The PDK used here is ASAP7 with modified .lib files: the timing, capacitance and power values were changed, while the .lef, .gds and wire RC files are unchanged. All results below are for the modified .lib, and differ from what the original PDK gives.

===== src/rtl/mau_pkg.sv =====
// Shared types and helpers for the MEM-stage load/store unit.
// Operation encodings, FSM states, access sizes and lane widths.
package mau_pkg;

   localparam int unsigned ByteW  = 8;
   localparam int unsigned HalfW  = 16;
   localparam int unsigned WordW  = 32;
   localparam int unsigned DwordW = 64;

   typedef enum logic [2:0] {
      OpLb  = 3'd0,
      OpLbu = 3'd1,
      OpLh  = 3'd2,
      OpLhu = 3'd3,
      OpLw  = 3'd4,
      OpSb  = 3'd5,
      OpSh  = 3'd6,
      OpSw  = 3'd7
   } mau_op_t;

   typedef enum logic [1:0] {
      StIdle = 2'd0,
      StRd   = 2'd1,
      StWr   = 2'd2,
      StResp = 2'd3
   } mau_state_t;

   typedef enum logic [1:0] {
      SzByte = 2'd0,
      SzHalf = 2'd1,
      SzWord = 2'd2
   } mau_size_t;

   function automatic logic op_is_store(input mau_op_t op);
      return (op == OpSb) || (op == OpSh) || (op == OpSw);
   endfunction

   function automatic logic op_is_signed(input mau_op_t op);
      return (op == OpLb) || (op == OpLh);
   endfunction

   function automatic mau_size_t op_size(input mau_op_t op);
      mau_size_t sz;
      case (op)
         OpLb, OpLbu, OpSb: sz = SzByte;
         OpLh, OpLhu, OpSh: sz = SzHalf;
         default:           sz = SzWord;
      endcase
      return sz;
   endfunction

endpackage


===== src/rtl/mau_lane_merge.sv =====
// Combinational lane logic: merges store data into a doubleword and
// extracts/extends load data from it, little-endian lanes.
module mau_lane_merge
   import mau_pkg::*;
#(
   parameter int unsigned DATA_W = 32
) (
   input  logic [DwordW-1:0] old_dw,
   input  logic [DATA_W-1:0] data,
   input  mau_size_t         size,
   input  logic [2:0]        lane,
   input  logic              sign_ext,
   output logic [DwordW-1:0] new_dw,
   output logic [DATA_W-1:0] load_data
);

   logic [5:0]        shift;
   logic [DATA_W-1:0] mask;
   logic [ByteW-1:0]  byte_sel;
   logic [HalfW-1:0]  half_sel;
   logic [WordW-1:0]  word_sel;

   assign shift    = {lane, 3'b000};
   assign byte_sel = old_dw[shift +: ByteW];
   assign half_sel = old_dw[shift +: HalfW];
   assign word_sel = old_dw[shift +: WordW];

   always_comb begin
      mask      = '0;
      load_data = '0;
      unique case (size)
         SzByte: begin
            mask[ByteW-1:0] = '1;
            load_data = {{(DATA_W-ByteW){sign_ext & byte_sel[ByteW-1]}}, byte_sel};
         end
         SzHalf: begin
            mask[HalfW-1:0] = '1;
            load_data = {{(DATA_W-HalfW){sign_ext & half_sel[HalfW-1]}}, half_sel};
         end
         SzWord: begin
            mask      = '1;
            load_data = word_sel;
         end
         default: ;
      endcase
   end

   // Clear the selected lanes of the old doubleword, then OR in the shifted data.
   assign new_dw = (old_dw & ~({{(DwordW-DATA_W){1'b0}}, mask} << shift))
                 | ({{(DwordW-DATA_W){1'b0}}, data & mask} << shift);

endmodule


===== src/rtl/mem_access_unit.sv =====
// MIPS32 MEM-stage load/store unit onto a 64-bit memory port (read-modify-write stores).
// Optional MAU_MISALIGN_TRAP_EN: misaligned halfword/word requests return an error without access.
module mem_access_unit
   import mau_pkg::*;
#(
   parameter int unsigned ADDR_W = 32,
   parameter int unsigned DATA_W = 32
) (
   input  logic              clk,
   input  logic              reset,
   input  logic              req_valid,
   output logic              req_ready,
   input  mau_op_t           req_op,
   input  logic [ADDR_W-1:0] req_addr,
   input  logic [DATA_W-1:0] req_wdata,
   output logic              resp_valid,
   input  logic              resp_ready,
   output logic [DATA_W-1:0] resp_rdata,
   output logic              resp_err,
   output logic [DwordW-1:0] mem_addr,
   output logic              mem_we,
   output logic [DwordW-1:0] mem_wdata,
   input  logic [DwordW-1:0] mem_rdata,
   input  logic              mem_err
);

   mau_state_t        state_q;
   logic              store_q;
   logic              sign_q;
   mau_size_t         size_q;
   logic [2:0]        lane_q;
   logic [DATA_W-1:0] wdata_q;

   logic              req_ready_q;
   logic              resp_valid_q;
   logic [DATA_W-1:0] resp_rdata_q;
   logic              resp_err_q;
   logic [DwordW-1:0] mem_addr_q;
   logic              mem_we_q;
   logic [DwordW-1:0] mem_wdata_q;

   mau_size_t         req_size;
   logic [ADDR_W-1:0] req_addr_al;
   logic              trap;
   logic [DwordW-1:0] merged_dw;
   logic [DATA_W-1:0] load_data;

   assign req_size = op_size(req_op);

   always_comb begin
      req_addr_al = req_addr;
      if (req_size == SzHalf) req_addr_al[0] = 1'b0;
      if (req_size == SzWord) req_addr_al[1:0] = 2'b00;
   end

`ifdef MAU_MISALIGN_TRAP_EN
   assign trap = ((req_size == SzHalf) && req_addr[0]) ||
                 ((req_size == SzWord) && (req_addr[1:0] != 2'b00));
`else
   assign trap = 1'b0;
`endif

   mau_lane_merge #(
      .DATA_W (DATA_W)
   ) u_lane_merge (
      .old_dw    (mem_rdata),
      .data      (wdata_q),
      .size      (size_q),
      .lane      (lane_q),
      .sign_ext  (sign_q),
      .new_dw    (merged_dw),
      .load_data (load_data)
   );

   always_ff @(posedge clk) begin
      if (!reset) begin
         state_q      <= StIdle;
         store_q      <= 1'b0;
         sign_q       <= 1'b0;
         size_q       <= SzByte;
         lane_q       <= '0;
         wdata_q      <= '0;
         req_ready_q  <= 1'b1;
         resp_valid_q <= 1'b0;
         resp_rdata_q <= '0;
         resp_err_q   <= 1'b0;
         mem_addr_q   <= '0;
         mem_we_q     <= 1'b0;
         mem_wdata_q  <= '0;
      end else begin
         unique case (state_q)
            StIdle: begin
               if (req_valid) begin
                  store_q     <= op_is_store(req_op);
                  sign_q      <= op_is_signed(req_op);
                  size_q      <= req_size;
                  lane_q      <= req_addr_al[2:0];
                  wdata_q     <= req_wdata;
                  req_ready_q <= 1'b0;
                  if (trap) begin
                     state_q      <= StResp;
                     resp_valid_q <= 1'b1;
                     resp_err_q   <= 1'b1;
                     resp_rdata_q <= '0;
                  end else begin
                     state_q    <= StRd;
                     mem_addr_q <= {{(DwordW-ADDR_W){1'b0}}, req_addr_al[ADDR_W-1:3], 3'b000};
                  end
               end
            end
            StRd: begin
               if (!store_q) begin
                  state_q      <= StResp;
                  resp_valid_q <= 1'b1;
                  resp_rdata_q <= load_data;
                  resp_err_q   <= mem_err;
                  mem_addr_q   <= '0;
               end else if (mem_err) begin
                  // Failed read: the merge base is unknown, so the write is dropped.
                  state_q      <= StResp;
                  resp_valid_q <= 1'b1;
                  resp_rdata_q <= '0;
                  resp_err_q   <= 1'b1;
                  mem_addr_q   <= '0;
               end else begin
                  state_q     <= StWr;
                  mem_we_q    <= 1'b1;
                  mem_wdata_q <= merged_dw;
               end
            end
            StWr: begin
               state_q      <= StResp;
               mem_we_q     <= 1'b0;
               mem_wdata_q  <= '0;
               mem_addr_q   <= '0;
               resp_valid_q <= 1'b1;
               resp_rdata_q <= '0;
               resp_err_q   <= 1'b0;
            end
            StResp: begin
               if (resp_ready) begin
                  state_q      <= StIdle;
                  resp_valid_q <= 1'b0;
                  resp_rdata_q <= '0;
                  resp_err_q   <= 1'b0;
                  req_ready_q  <= 1'b1;
               end
            end
            default: state_q <= StIdle;
         endcase
      end
   end

   // Outputs are forced low while reset is held so an in-flight write cannot commit.
   assign req_ready  = req_ready_q & reset;
   assign resp_valid = resp_valid_q & reset;
   assign resp_rdata = resp_rdata_q & {DATA_W{reset}};
   assign resp_err   = resp_err_q & reset;
   assign mem_addr   = mem_addr_q & {DwordW{reset}};
   assign mem_we     = mem_we_q & reset;
   assign mem_wdata  = mem_wdata_q & {DwordW{reset}};

endmodule


===== config.mk =====
export PLATFORM = asap7
export DESIGN_NAME = mem_access_unit
export DESIGN_NICKNAME = d
export VERILOG_FILES = /design/src/rtl/mau_pkg.sv /design/src/rtl/mau_lane_merge.sv /design/src/rtl/mem_access_unit.sv
export SDC_FILE = /design/constraint.sdc
export NUM_CORES = 1
export LEC_CHECK = 0
export BC_NLDM_LIB_FILES = /design/modified/asap7sc7p5t_AO_RVT_FF_nldm_211120.lib /design/modified/asap7sc7p5t_INVBUF_RVT_FF_nldm_220122.lib /design/modified/asap7sc7p5t_OA_RVT_FF_nldm_211120.lib /design/modified/asap7sc7p5t_SIMPLE_RVT_FF_nldm_211120.lib /design/modified/asap7sc7p5t_SEQ_RVT_FF_nldm_220123.lib
export BUFFER_PORTS_ARGS = -buffer_cell BUFx4_ASAP7_75t_R
export CORE_AREA = 1 1 19.3 19.5
export CORNER = BC
export CTS_BUF_LIST = BUFx16f_ASAP7_75t_R
export CTS_CLUSTER_SIZE = 16
export DETAILED_ROUTE_END_ITERATION = 8
export DIE_AREA = 0 0 20.3 20.5
export PLACE_DENSITY = 0.73
export REMOVE_ABC_BUFFERS = 1
export SLEW_MARGIN = 0
export SYNTH_ARGS = -nofsm -noshare
export SYNTH_HDL_FRONTEND = slang
export SYNTH_SLANG_ARGS = --single-unit

===== constraint.sdc =====
# times in ps, capacitances in fF
create_clock -name clk -period 300 [get_ports clk]
set_input_delay 30 -clock clk [delete_from_list [all_inputs] [get_ports clk]]
set_output_delay 30 -clock clk [all_outputs]
set_load 2 [all_outputs]

===== asap7_excerpts/config.mk =====
# Some lines of asap7/config.mk
# The design's config.mk overrides what is set with ?=.
export DONT_USE_CELLS          = *x1p*_ASAP7* *xp*_ASAP7*
export DONT_USE_CELLS          += SDF* ICG*
export PLACE_DENSITY ?= 0.60
export MIN_ROUTING_LAYER       ?= M2
export MIN_CLK_ROUTING_LAYER   ?= M4
export MAX_ROUTING_LAYER       ?= M7

===== asap7_excerpts/tech.lef =====
# Some lines of asap7/lef/asap7_tech_1x_201209.lef
LAYER M2
  TYPE ROUTING ;
  DIRECTION HORIZONTAL ;
  WIDTH 0.018 ;
  PITCH 0.045 0.036 ;
END M2
LAYER M3
  TYPE ROUTING ;
  DIRECTION VERTICAL ;
  PITCH 0.036 ;
  WIDTH 0.018 ;
END M3
LAYER M4
  TYPE ROUTING ;
  DIRECTION HORIZONTAL ;
  PITCH 0.048 ;
  WIDTH 0.024 ;
END M4
LAYER M5
  TYPE ROUTING ;
  DIRECTION VERTICAL ;
  PITCH 0.048 ;
  WIDTH 0.024 ;
END M5
LAYER M6
  TYPE ROUTING ;
  DIRECTION HORIZONTAL ;
  PITCH 0.064 ;
  WIDTH 0.032 ;
END M6
LAYER M7
  TYPE ROUTING ;
  DIRECTION VERTICAL ;
  PITCH 0.064 ;
  WIDTH 0.032 ;
  TYPE ROUTING ;
  DIRECTION VERTICAL ;
END M7
# Some lines of asap7/lef/asap7sc7p5t_28_R_1x_220121a.lef
SITE asap7sc7p5t
  CLASS CORE ;
  SIZE 0.054 BY 0.270 ;
END asap7sc7p5t

===== asap7_excerpts/setRC.tcl =====
# Some lines of asap7/setRC.tcl
# kohm/um and fF/um, for estimates until the routed wires are extracted.
set_layer_rc -layer M2 -resistance 4.62311E-02 -capacitance 1.84542E-01
set_layer_rc -layer M3 -resistance 3.63251E-02 -capacitance 1.53955E-01
set_layer_rc -layer M4 -resistance 2.03083E-02 -capacitance 1.89434E-01
set_layer_rc -layer M5 -resistance 1.93005E-02 -capacitance 1.71593E-01
set_layer_rc -layer M6 -resistance 1.18619E-02 -capacitance 1.76146E-01
set_layer_rc -layer M7 -resistance 1.25311E-02 -capacitance 1.47030E-01
set_wire_rc -signal -resistance 3.23151E-02 -capacitance 1.73323E-01
set_wire_rc -clock -resistance 5.13971E-02 -capacitance 1.44549E-01

===== asap7_excerpts/modified/cells.lib =====
/* modified .lib (not the original values) */
/* An excerpt, not the whole library; the values are the modified ones that the flow read. Cells:
   for some kinds of gate, the type with the most instances after synthesis. Some cells of the worst
   setup path after synthesis are included. Some of that path's arcs have their delay table, with
   only the index points near the path's slews and loads. Where several tables fit an arc's edges,
   the slowest sets its delay; tables that set no delay on this path are left out. The other tables
   are samples, cut to their first index points. Units and nominal conditions, the same in each
   file, are given once. Other cells, attributes and tables are omitted. */
/* /design/modified/asap7sc7p5t_AO_RVT_FF_nldm_211120.lib (modified) */
library (asap7sc7p5t_AO_RVT_FF_nldm_211120) {
  delay_model : table_lookup;
  capacitive_load_unit (1,ff);
  leakage_power_unit : "1pW";
  time_unit : "1ps";
  voltage_unit : "1V";
  input_threshold_pct_fall : 50;
  input_threshold_pct_rise : 50;
  nom_voltage : 0.77;
  output_threshold_pct_fall : 50;
  output_threshold_pct_rise : 50;
  slew_lower_threshold_pct_fall : 10;
  slew_lower_threshold_pct_rise : 10;
  slew_upper_threshold_pct_fall : 90;
  slew_upper_threshold_pct_rise : 90;
  lu_table_template (delay_template_7x7_x1) {
    variable_1 : input_net_transition;
    variable_2 : total_output_net_capacitance;
  }
  power_lut_template (power_template_7x7_x1) {
    variable_1 : input_transition_time;
    variable_2 : total_output_net_capacitance;
  }
  cell (AO21x1_ASAP7_75t_R) {
    area : 0.08748;
    leakage_power () {
      value : 96.7778;
    }
    pin (Y) {
      direction : output;
      function : "(A1 * A2) + (B)";
      internal_power () {
        related_pin : "B";
        when : "(!A1 * !A2)";
        rise_power (power_template_7x7_x1) {
          index_1 ("5, 10");
          index_2 ("0.72, 1.44");
          values ( \
            "0.114598, 0.119989", \
            "0.109095, 0.113532" \
          );
        }
      }
    }
    pin (A1) {
      direction : input;
      capacitance : 0.657208;
    }
    pin (A2) {
      direction : input;
      capacitance : 0.672223;
    }
    pin (B) {
      direction : input;
      capacitance : 0.672531;
    }
  }
  cell (AO221x1_ASAP7_75t_R) {
    area : 0.1458;
    pin (Y) {
      direction : output;
      function : "(A1 * A2) + (B1 * B2) + (C)";
      timing () {
        related_pin : "C";
        timing_sense : positive_unate;
        timing_type : combinational;
        when : "(A1 * !A2 * B1 * !B2)";
        cell_fall (delay_template_7x7_x1) {
          index_1 ("5, 10, 20");
          index_2 ("0.72, 1.44, 2.88");
          values ( \
            "29.1601, 32.7264, 38.6552", \
            "30.7233, 34.3026, 40.2279", \
            "33.8689, 37.438, 43.3727" \
          );
        }
      }
    }
    pin (A1) {
      direction : input;
      capacitance : 0.555862;
    }
    pin (A2) {
      direction : input;
      capacitance : 0.519625;
    }
    pin (B1) {
      direction : input;
      capacitance : 0.604661;
    }
    pin (B2) {
      direction : input;
      capacitance : 0.569841;
    }
    pin (C) {
      direction : input;
      capacitance : 0.566477;
    }
  }
  cell (AO22x2_ASAP7_75t_R) {
    area : 0.1458;
    pin (Y) {
      direction : output;
      function : "(A1 * A2) + (B1 * B2)";
      timing () {
        related_pin : "A1";
        timing_sense : positive_unate;
        timing_type : combinational;
        when : "(A2 * !B1 * B2)";
        cell_fall (delay_template_7x7_x1) {
          index_1 ("10, 20, 40");
          index_2 ("1.44, 2.88");
          values ( \
            "28.4743, 31.9856", \
            "31.8132, 35.3067", \
            "37.3373, 40.9299" \
          );
        }
      }
    }
    pin (A1) {
      direction : input;
      capacitance : 0.607066;
    }
    pin (A2) {
      direction : input;
      capacitance : 0.65979;
    }
    pin (B1) {
      direction : input;
      capacitance : 0.645944;
    }
    pin (B2) {
      direction : input;
      capacitance : 0.687692;
    }
  }
}
/* /design/modified/asap7sc7p5t_INVBUF_RVT_FF_nldm_220122.lib (modified) */
library (asap7sc7p5t_INVBUF_RVT_FF_nldm_211120) {
  lu_table_template (delay_template_7x7_x1) {
    variable_1 : input_net_transition;
    variable_2 : total_output_net_capacitance;
  }
  cell (BUFx2_ASAP7_75t_R) {
    area : 0.0729;
    leakage_power () {
      value : 127.859;
    }
    pin (Y) {
      direction : output;
      function : "A";
    }
    pin (A) {
      direction : input;
      capacitance : 0.467404;
    }
  }
  cell (BUFx6f_ASAP7_75t_R) {
    area : 0.1458;
    pin (Y) {
      direction : output;
      function : "A";
      timing () {
        related_pin : "A";
        timing_sense : positive_unate;
        timing_type : combinational;
        cell_fall (delay_template_7x7_x1) {
          index_1 ("10, 20, 40, 80");
          index_2 ("2.88, 5.76, 11.52");
          values ( \
            "24.1908, 27.1212, 32.1185", \
            "29.7575, 32.7333, 37.639", \
            "37.747, 40.8879, 46.0211", \
            "48.9538, 52.3693, 57.8898" \
          );
        }
      }
    }
    pin (A) {
      direction : input;
      capacitance : 1.07986;
    }
  }
  cell (INVx1_ASAP7_75t_R) {
    area : 0.04374;
    leakage_power () {
      value : 28.7023;
    }
    pin (Y) {
      direction : output;
      function : "!A";
      timing () {
        related_pin : "A";
        timing_sense : negative_unate;
        timing_type : combinational;
        cell_rise (delay_template_7x7_x1) {
          index_1 ("5, 10, 20");
          index_2 ("0.72, 1.44");
          values ( \
            "6.43508, 8.88193", \
            "8.26634, 10.9655", \
            "10.8579, 14.4433" \
          );
        }
      }
    }
    pin (A) {
      direction : input;
      capacitance : 0.704227;
    }
  }
}
/* /design/modified/asap7sc7p5t_OA_RVT_FF_nldm_211120.lib (modified) */
library (asap7sc7p5t_OA_RVT_FF_nldm_211120) {
  lu_table_template (delay_template_7x7_x1) {
    variable_1 : input_net_transition;
    variable_2 : total_output_net_capacitance;
  }
  cell (OA211x2_ASAP7_75t_R) {
    area : 0.11664;
    leakage_power () {
      value : 176.891;
    }
    pin (Y) {
      direction : output;
      function : "(A1 * B * C) + (A2 * B * C)";
    }
    pin (A1) {
      direction : input;
      capacitance : 0.633164;
    }
    pin (A2) {
      direction : input;
      capacitance : 0.66739;
    }
    pin (B) {
      direction : input;
      capacitance : 0.51131;
    }
    pin (C) {
      direction : input;
      capacitance : 0.523295;
    }
  }
  cell (OA21x2_ASAP7_75t_R) {
    area : 0.10206;
    pin (Y) {
      direction : output;
      function : "(A1 * B) + (A2 * B)";
      timing () {
        related_pin : "A1";
        timing_sense : positive_unate;
        timing_type : combinational;
        cell_fall (delay_template_7x7_x1) {
          index_1 ("10, 20");
          index_2 ("2.88, 5.76, 11.52");
          values ( \
            "23.0004, 27.6154, 35.7311", \
            "25.4548, 30.036, 38.0837" \
          );
        }
      }
    }
    pin (A1) {
      direction : input;
      capacitance : 0.723478;
    }
    pin (A2) {
      direction : input;
      capacitance : 0.758733;
    }
    pin (B) {
      direction : input;
      capacitance : 0.744496;
    }
  }
}
/* /design/modified/asap7sc7p5t_SIMPLE_RVT_FF_nldm_211120.lib (modified) */
library (asap7sc7p5t_SIMPLE_RVT_FF_nldm_250407) {
  lu_table_template (delay_template_7x7) {
    variable_1 : input_net_transition;
    variable_2 : total_output_net_capacitance;
  }
  power_lut_template (power_template_7x7) {
    variable_1 : input_transition_time;
    variable_2 : total_output_net_capacitance;
  }
  cell (AND2x2_ASAP7_75t_R) {
    area : 0.08748;
    cell_leakage_power : 133.429;
    leakage_power () {
      value : 133.429;
    }
    pin (Y) {
      direction : output;
      function : "(A * B)";
      internal_power () {
        related_pin : "B";
        rise_power (power_template_7x7) {
          index_1 ("5, 10, 20");
          index_2 ("1.44, 2.88, 5.76");
          values ( \
            "0.594798, 0.614661, 0.633779", \
            "0.585804, 0.603166, 0.624218", \
            "0.574486, 0.585224, 0.607774" \
          );
        }
      }
    }
    pin (A) {
      direction : input;
      capacitance : 0.458077;
    }
    pin (B) {
      direction : input;
      capacitance : 0.467379;
    }
  }
  cell (AND2x4_ASAP7_75t_R) {
    area : 0.1458;
    pin (Y) {
      direction : output;
      function : "(A * B)";
      timing () {
        related_pin : "A";
        timing_sense : positive_unate;
        timing_type : combinational;
        cell_fall (delay_template_7x7) {
          index_1 ("5, 10, 20");
          index_2 ("2.88, 5.76, 11.52");
          values ( \
            "24.5477, 28.3852, 34.9501", \
            "27.4691, 31.3074, 37.8761", \
            "33.1508, 36.986, 43.5614" \
          );
        }
      }
    }
    pin (A) {
      direction : input;
      capacitance : 0.913915;
    }
    pin (B) {
      direction : input;
      capacitance : 0.880713;
    }
  }
  cell (NAND2x1_ASAP7_75t_R) {
    area : 0.08748;
    cell_leakage_power : 72.2926;
    leakage_power () {
      value : 72.2926;
    }
    pin (Y) {
      direction : output;
      function : "(!A) + (!B)";
      timing () {
        related_pin : "A";
        timing_sense : negative_unate;
        timing_type : combinational;
        cell_rise (delay_template_7x7) {
          index_1 ("5, 10");
          index_2 ("0.72, 1.44, 2.88");
          values ( \
            "12.7181, 16.0018, 22.3849", \
            "15.4061, 18.7094, 25.136" \
          );
        }
      }
    }
    pin (A) {
      direction : input;
      capacitance : 1.08977;
    }
    pin (B) {
      direction : input;
      capacitance : 1.09136;
    }
  }
  cell (NOR2x1_ASAP7_75t_R) {
    area : 0.08748;
    cell_leakage_power : 49.084;
    leakage_power () {
      value : 49.084;
    }
    pin (Y) {
      direction : output;
      function : "(!A * !B)";
      timing () {
        related_pin : "A";
        timing_sense : negative_unate;
        timing_type : combinational;
        cell_rise (delay_template_7x7) {
          index_1 ("5, 10");
          index_2 ("0.72, 1.44, 2.88");
          values ( \
            "7.89409, 10.0919, 14.3906", \
            "9.31204, 11.58, 15.9002" \
          );
        }
      }
    }
    pin (A) {
      direction : input;
      capacitance : 0.882446;
    }
    pin (B) {
      direction : input;
      capacitance : 0.894394;
    }
  }
  cell (OR2x2_ASAP7_75t_R) {
    area : 0.08748;
    cell_leakage_power : 146.315;
    leakage_power () {
      value : 146.315;
    }
    pin (Y) {
      direction : output;
      function : "(A) + (B)";
      timing () {
        related_pin : "A";
        timing_sense : positive_unate;
        timing_type : combinational;
        cell_rise (delay_template_7x7) {
          index_1 ("5, 10");
          index_2 ("1.44, 2.88, 5.76");
          values ( \
            "16.5691, 19.3012, 24.1177", \
            "18.3795, 21.1046, 25.9299" \
          );
        }
      }
    }
    pin (A) {
      direction : input;
      capacitance : 0.620049;
    }
    pin (B) {
      direction : input;
      capacitance : 0.617805;
    }
  }
  cell (TIELOx1_ASAP7_75t_R) {
    area : 0.04374;
    cell_leakage_power : 1.07552;
    leakage_power () {
      value : 1.07552;
    }
    pin (L) {
      direction : output;
      function : "0";
    }
  }
  cell (XNOR2x2_ASAP7_75t_R) {
    area : 0.16038;
    cell_leakage_power : 233.091;
    leakage_power () {
      value : 233.091;
    }
    pin (Y) {
      direction : output;
      function : "(A * B) + (!A * !B)";
      timing () {
        related_pin : "A";
        timing_sense : non_unate;
        timing_type : combinational;
        cell_rise (delay_template_7x7) {
          index_1 ("5, 10");
          index_2 ("1.44, 2.88, 5.76");
          values ( \
            "23.0162, 25.533, 30.0516", \
            "24.2987, 26.8215, 31.3355" \
          );
        }
      }
    }
    pin (A) {
      direction : input;
      capacitance : 0.995661;
    }
    pin (B) {
      direction : input;
      capacitance : 0.933193;
    }
  }
}
/* /design/modified/asap7sc7p5t_SEQ_RVT_FF_nldm_220123.lib (modified) */
library (asap7sc7p5t_SEQ_RVT_FF_nldm_220123) {
  lu_table_template (delay_template_7x7) {
    variable_1 : input_net_transition;
    variable_2 : total_output_net_capacitance;
  }
  power_lut_template (passive_power_template_7x1) {
    variable_1 : input_transition_time;
  }
  cell (DFFHQNx1_ASAP7_75t_R) {
    area : 0.2916;
    leakage_power () {
      value : 192.893;
    }
    pin (QN) {
      direction : output;
      function : "IQN";
      timing () {
        related_pin : "CLK";
        timing_sense : non_unate;
        timing_type : rising_edge;
        cell_fall (delay_template_7x7) {
          index_1 ("5, 10");
          index_2 ("2.88, 5.76");
          values ( \
            "68.5831, 83.2021", \
            "71.1067, 85.7241" \
          );
        }
      }
    }
    pin (CLK) {
      direction : input;
      capacitance : 0.621192;
      internal_power () {
        when : "(!D * !QN)";
        fall_power (passive_power_template_7x1) {
          index_1 ("5, 10, 20");
          values ( \
            "0.817531, 0.810932, 0.805058" \
          );
        }
      }
    }
    pin (D) {
      direction : input;
      capacitance : 0.739406;
    }
    ff (IQN,IQNN) {
      clocked_on : "CLK";
      next_state : "!D";
    }
  }
}

The following results are with the modified .lib, not the original.
# [The excerpt's cells in the synthesized netlist]
[synth_cell_usage] cell="DFFHQNx1" count=170 area_um2=49.572
[synth_cell_usage] cell="AND2x2" count=152 area_um2=13.297
[synth_cell_usage] cell="AO21x1" count=136 area_um2=11.897
[synth_cell_usage] cell="BUFx2" count=128 area_um2=9.331
[synth_cell_usage] cell="NOR2x1" count=87 area_um2=7.611
[synth_cell_usage] cell="INVx1" count=84 area_um2=3.674
[synth_cell_usage] cell="OA211x2" count=57 area_um2=6.648
[synth_cell_usage] cell="NAND2x1" count=47 area_um2=4.112
[synth_cell_usage] cell="AO221x1" count=40 area_um2=5.832
[synth_cell_usage] cell="OR2x2" count=21 area_um2=1.837
[synth_cell_usage] cell="OA21x2" count=20 area_um2=2.041
[synth_cell_usage] cell="AND2x4" count=4 area_um2=0.583
[synth_cell_usage] cell="BUFx6f" count=4 area_um2=0.583
[synth_cell_usage] cell="XNOR2x2" count=2 area_um2=0.321
[synth_cell_usage] cell="AO22x2" count=1 area_um2=0.146
[synth_cell_usage] cell="TIELOx1" count=1 area_um2=0.044
[synth_cell_usage] cell="other types (20)" count=252 area_um2=31.405
[synth_cell_usage] cell="total" count=1206 area_um2=148.935

# [Slew, load and delay along the worst setup path after synthesis]
# Ideal clock, no wire load.
[synth_path_start] path_type="flip-flop to flip-flop" launch_clk_at_ps=0.0
[synth_path_arcs] cell="DFFHQNx1" arc="CLK->QN" edges="rise->fall" input_slew_ps=0.0 fanout=5 load_cap_fF=3.80 cell_delay_ps=70.7 t_out_ps=70.7
[synth_path_arcs] cell="BUFx6f" arc="A->Y" edges="fall->fall" input_slew_ps=48.0 fanout=10 load_cap_fF=5.99 cell_delay_ps=43.4 t_out_ps=114.1
[synth_path_arcs] cell="AND2x4" arc="A->Y" edges="fall->fall" input_slew_ps=18.1 fanout=1 load_cap_fF=0.67 cell_delay_ps=29.1 t_out_ps=143.2
[synth_path_arcs] cell="AO21x1" arc="B->Y" edges="fall->fall" input_slew_ps=8.1 fanout=2 load_cap_fF=1.08 cell_delay_ps=23.3 t_out_ps=166.6
[synth_path_arcs] cell="AO22x2" arc="A1->Y" edges="fall->fall" input_slew_ps=12.8 fanout=2 load_cap_fF=1.43 cell_delay_ps=29.4 t_out_ps=195.9
[synth_path_arcs] cell="OA211x2" arc="A2->Y" edges="fall->fall" input_slew_ps=12.0 fanout=3 load_cap_fF=1.91 cell_delay_ps=28.1 t_out_ps=224.1
[synth_path_arcs] cell="OA21x2" arc="A1->Y" edges="fall->fall" input_slew_ps=14.0 fanout=7 load_cap_fF=4.48 cell_delay_ps=26.5 t_out_ps=250.6
[synth_path_arcs] cell="BUFx6f" arc="A->Y" edges="fall->fall" input_slew_ps=17.4 fanout=10 load_cap_fF=5.66 cell_delay_ps=31.2 t_out_ps=281.7
[synth_path_arcs] cell="AO221x1" arc="C->Y" edges="fall->fall" input_slew_ps=15.4 fanout=1 load_cap_fF=0.74 cell_delay_ps=32.5 t_out_ps=314.2
[synth_capture] t_arrival_ps=314.2 required_time_ps=281.0 path_slack_ps=-33.3

The following results are with the modified .lib, not the original.
==> flow_summary.ini <==
[cells_and_area]
area.growth.synth_to_final_pct = 43.5
num-fill-cells = 1619
design.final.nets = 1885
diodes = 0
utilization_pct = 63.8
drive_above_1_share_pct = 56.1

[routing]
antenna_violating_nets_post_route = 0
detail_route.wirelength_mm = 4.88
dr_total_vias = 14627
detailed_routing_iteration_count_for_the_pre_antenna_repair_pass = 4
drc_errors = 0
route.detailed.vias_per_inst = 7.71
routedWlPerCell_um = 2.57
drtIter0Drc = 421

[floorplanning]
fp.dieH_um = 20.5
io_pins = 300
core_area_um2 = 335
initial_utilization_pct = 44.4
row_count = 68
floorplan.die_area_um2 = 416
horizontal_die_dimension_um = 20.3

[sta]
fin_crit_sh_pct = 116
final.hold.worst_slack_ps = 3.01
worst_slew_margin_rel_pct = 59.0
crit_path_time_final_ps = 348
grt_setup_unrepaired = yes
timing.fmax_mhz = 2870
finalSetupViolations = 95
timing_hold_violations_final = 0
timing_max_transition_violations_final = 0
fin_worst_skew_ps = 6.35
final_critical_path_setup_slack_ps = -47.9
worst_slew_pin_slew_ps = 131

[global_route]
grt.overflow.total = 0
groute.layer.m2.usage_pct = 28.6
grt.total_usage_pct = 13.8
grt-busiest-layer = M3
grt_use_m3_pct = 28.8
first_global_vias = 13050
grt_start_max_net_pins = 49
grtUsagem4_pct = 5.42
wire_length_of_the_first_global_routing_pass_mm = 7.11

[min_path]
holdCritPathClass = in2reg

[place]
gpl.final_weighted_congestion = 0.632
hpwl_mm = 3.61
place.port_buffers = 264

[logic_synthesis]
netlist-cell-type-count = 36
yosysTopAreaCellShare_pct = 33.3
ys_seq_elements = 170
yosys_warnings = 1
cell_type_with_the_highest_aggregate_area_in_the_netlist = DFFHQNx1_ASAP7_75t_R
mappedNetlistArea_um2 = 149
synth-seq-area-share_pct = 33.3
synthCells = 1206
syn_area_per_cell_um2 = 0.123
synth.area.top_cells = DFFHQNx1_ASAP7_75t_R 33%, AND2x2_ASAP7_75t_R 8.9%, AO21x1_ASAP7_75t_R 8.0%

[clocking]
clock_path_buffers = 2
clkLatencyLatePin_ps = 86
numCtsBuffers = 17
sinks_on_clock_net = 170
clock_tree_from_tritoncts = built
clk_transition_reported_paths_ps = 20
cts.root.buffer_cell = BUFx16f_ASAP7_75t_R
cts.htree.levels = 4

[critical_path]
worstPathArrival_ps = 418
critical_path.max_fanout = 8
worst-setup-path-type = reg2reg
worst-endpoint-required_ps = 370
critPathCaptureType = register
reg2reg_setup_slack_ps = -48
worst_setup_path_start_kind = register

[power_and_ir_drop]
powerDensity_nw_per_um2 = 15000
power.leakage_nw = 213
power.ir.vdd_worst_mv = 8.06

[run_status]
run_status = finished with violations
violations_in_the_final_reports = negative setup slack

[flow_run]
max-cap-violations = 0
path summary, 6_finish.rpt:
path / depth (start not counted) / from / end
max: 7 / lane_q[0] / mem_wdata_q[37]
min: 3 / mem_rdata[27] / mem_wdata_q[27]
max reg2reg: 7 / lane_q[0] / mem_wdata_q[37]
min reg2reg: 2 / mem_addr_q[4] / mem_addr_q[4]
logic make-up (layout without fill, tap and decap cells):
group	count (synthesis)	after routing	synth area share, %
AND/OR/NAND/NOR	353	354	21.2
buffers and inverters	239	759	10.5
XOR/XNOR	2	2	0.215
other	1	35	0.0294
flip-flops	170	170	33.3
AO/OA/AOI/OAI	441	442	34.8
cell usage in the layout (no fill, tap or decap), drive strengths merged, types with 21 or more instances in the layout:
cell and instances:
NAND2 47, OA21 21, AND3 25, AO21 136, OA211 57, AO221 40
BUF 656, NOR2 87, AO32 78, AO22 34, INV 103, AO222 41
OR2 22, AND2 156, DFFHQN 170, TIELO 35
flip-flops by register name, indices dropped and copies added (netlist names):
name	cells
lane_q	3
mem_addr_q	29
mem_wdata_q	64
mem_we_q	1
req_ready_q	1
resp_err_q	1
resp_rdata_q	32
resp_valid_q	1
sign_q	1
size_q	2
state_q	2
store_q	1
wdata_q	32
area by class of cell:
class	instances	area (µm²)	area share, %
Timing Repair Buffer	639	62.4	29.2
Sequential cell	170	49.6	23.2
Inverter	88	4.08	1.91
Clock inverter	15	1.04	0.484
Clock buffer	17	5.45	2.55
Multi-Input combinational cell	798	85.6	40.1
Tie cell	35	1.53	0.716
Tap cell	136	3.97	1.86
per-layer routing:
metal  wire [µm]  up-vias
M1             -     5397
M7             2        -
M3          2360     1355
M2          1530     7624
M5           250        4
M6             0        4
M4           737      243
cell usage after synthesis:
master                number
AO21x1_ASAP7_75t_R       136
AND2x4_ASAP7_75t_R         4
AO22x1_ASAP7_75t_R        33
OR3x1_ASAP7_75t_R         13
OR4x1_ASAP7_75t_R          1
DFFHQNx1_ASAP7_75t_R     170
TIELOx1_ASAP7_75t_R        1
OA21x2_ASAP7_75t_R        20
AO221x1_ASAP7_75t_R       40
XNOR2x2_ASAP7_75t_R        2
OA33x2_ASAP7_75t_R         1
BUFx4f_ASAP7_75t_R         2
AOI22x1_ASAP7_75t_R        4
AND3x4_ASAP7_75t_R         2
NOR2x1_ASAP7_75t_R        87
OA22x2_ASAP7_75t_R         1
BUFx6f_ASAP7_75t_R         4
AOI211x1_ASAP7_75t_R       1
INVx3_ASAP7_75t_R          3
NAND2x1_ASAP7_75t_R       47
AO22x2_ASAP7_75t_R         1
AO222x2_ASAP7_75t_R       41
OAI22x1_ASAP7_75t_R        9
AO32x1_ASAP7_75t_R        78
AOI221x1_ASAP7_75t_R       1
OA211x2_ASAP7_75t_R       57
OR2x2_ASAP7_75t_R         21
NOR3x1_ASAP7_75t_R         3
AOI21x1_ASAP7_75t_R       13
BUFx2_ASAP7_75t_R        128
AND3x1_ASAP7_75t_R        23
INVx1_ASAP7_75t_R         84
BUFx3_ASAP7_75t_R         17
OAI21x1_ASAP7_75t_R        5
AND2x2_ASAP7_75t_R       152
INVx2_ASAP7_75t_R          1
per-stage QoR:
| step | area, µm² | setup slack (ps) | cells | setup TNS [ps] | power [W] |
|---|---|---|---|---|---|
| floorplan | 139 | -528 | 1089 | -50848 | 0.00164 |
| global placement | 186 | -82.0 | 1649 | -4822 | 0.00197 |
| detailed placement | 186 | -87.2 | 1649 | -5142 | 0.00197 |
| CTS | 210 | -43.7 | 1882 | -2561 | 0.00317 |
| global route | 214 | -49.1 | 1898 | -3505 | 0.00328 |
| finish | 214 | -47.9 | 1898 | -3166 | 0.00322 |
report_power, final:
| part | total, W | internal, W | switching [W] |
|---|---|---|---|
| Combinational | 0.00103 | 0.000592 | 0.000433 |
| Sequential | 0.00107 | 0.00103 | 0.0000373 |
| Clock | 0.00112 | 0.000711 | 0.000409 |
critical path, cell delays in order, from the launching register on:
cell and delay (ps):
DFFHQNx3_ASAP7_75t_R 97, BUFx6f_ASAP7_75t_R 42, BUFx12f_ASAP7_75t_R 30, AND2x4_ASAP7_75t_R 38, BUFx6f_ASAP7_75t_R 31, AOI221x1_ASAP7_75t_R 24, BUFx6f_ASAP7_75t_R 36, AO221x1_ASAP7_75t_R 30
what timing repair did:
item / 4_1_cts / 5_1_grt
gates resized for setup: 57 / 38
endpoints found under the setup margin: 97 / 156
pin swaps: 29 / 13
hold buffers: 182 / 2
setup buffers: 13 / 11
endpoints found under the hold margin: 126 / 2
gates cloned: 6 / 3
No activity file was read; power rests on OpenSTA's default activity.
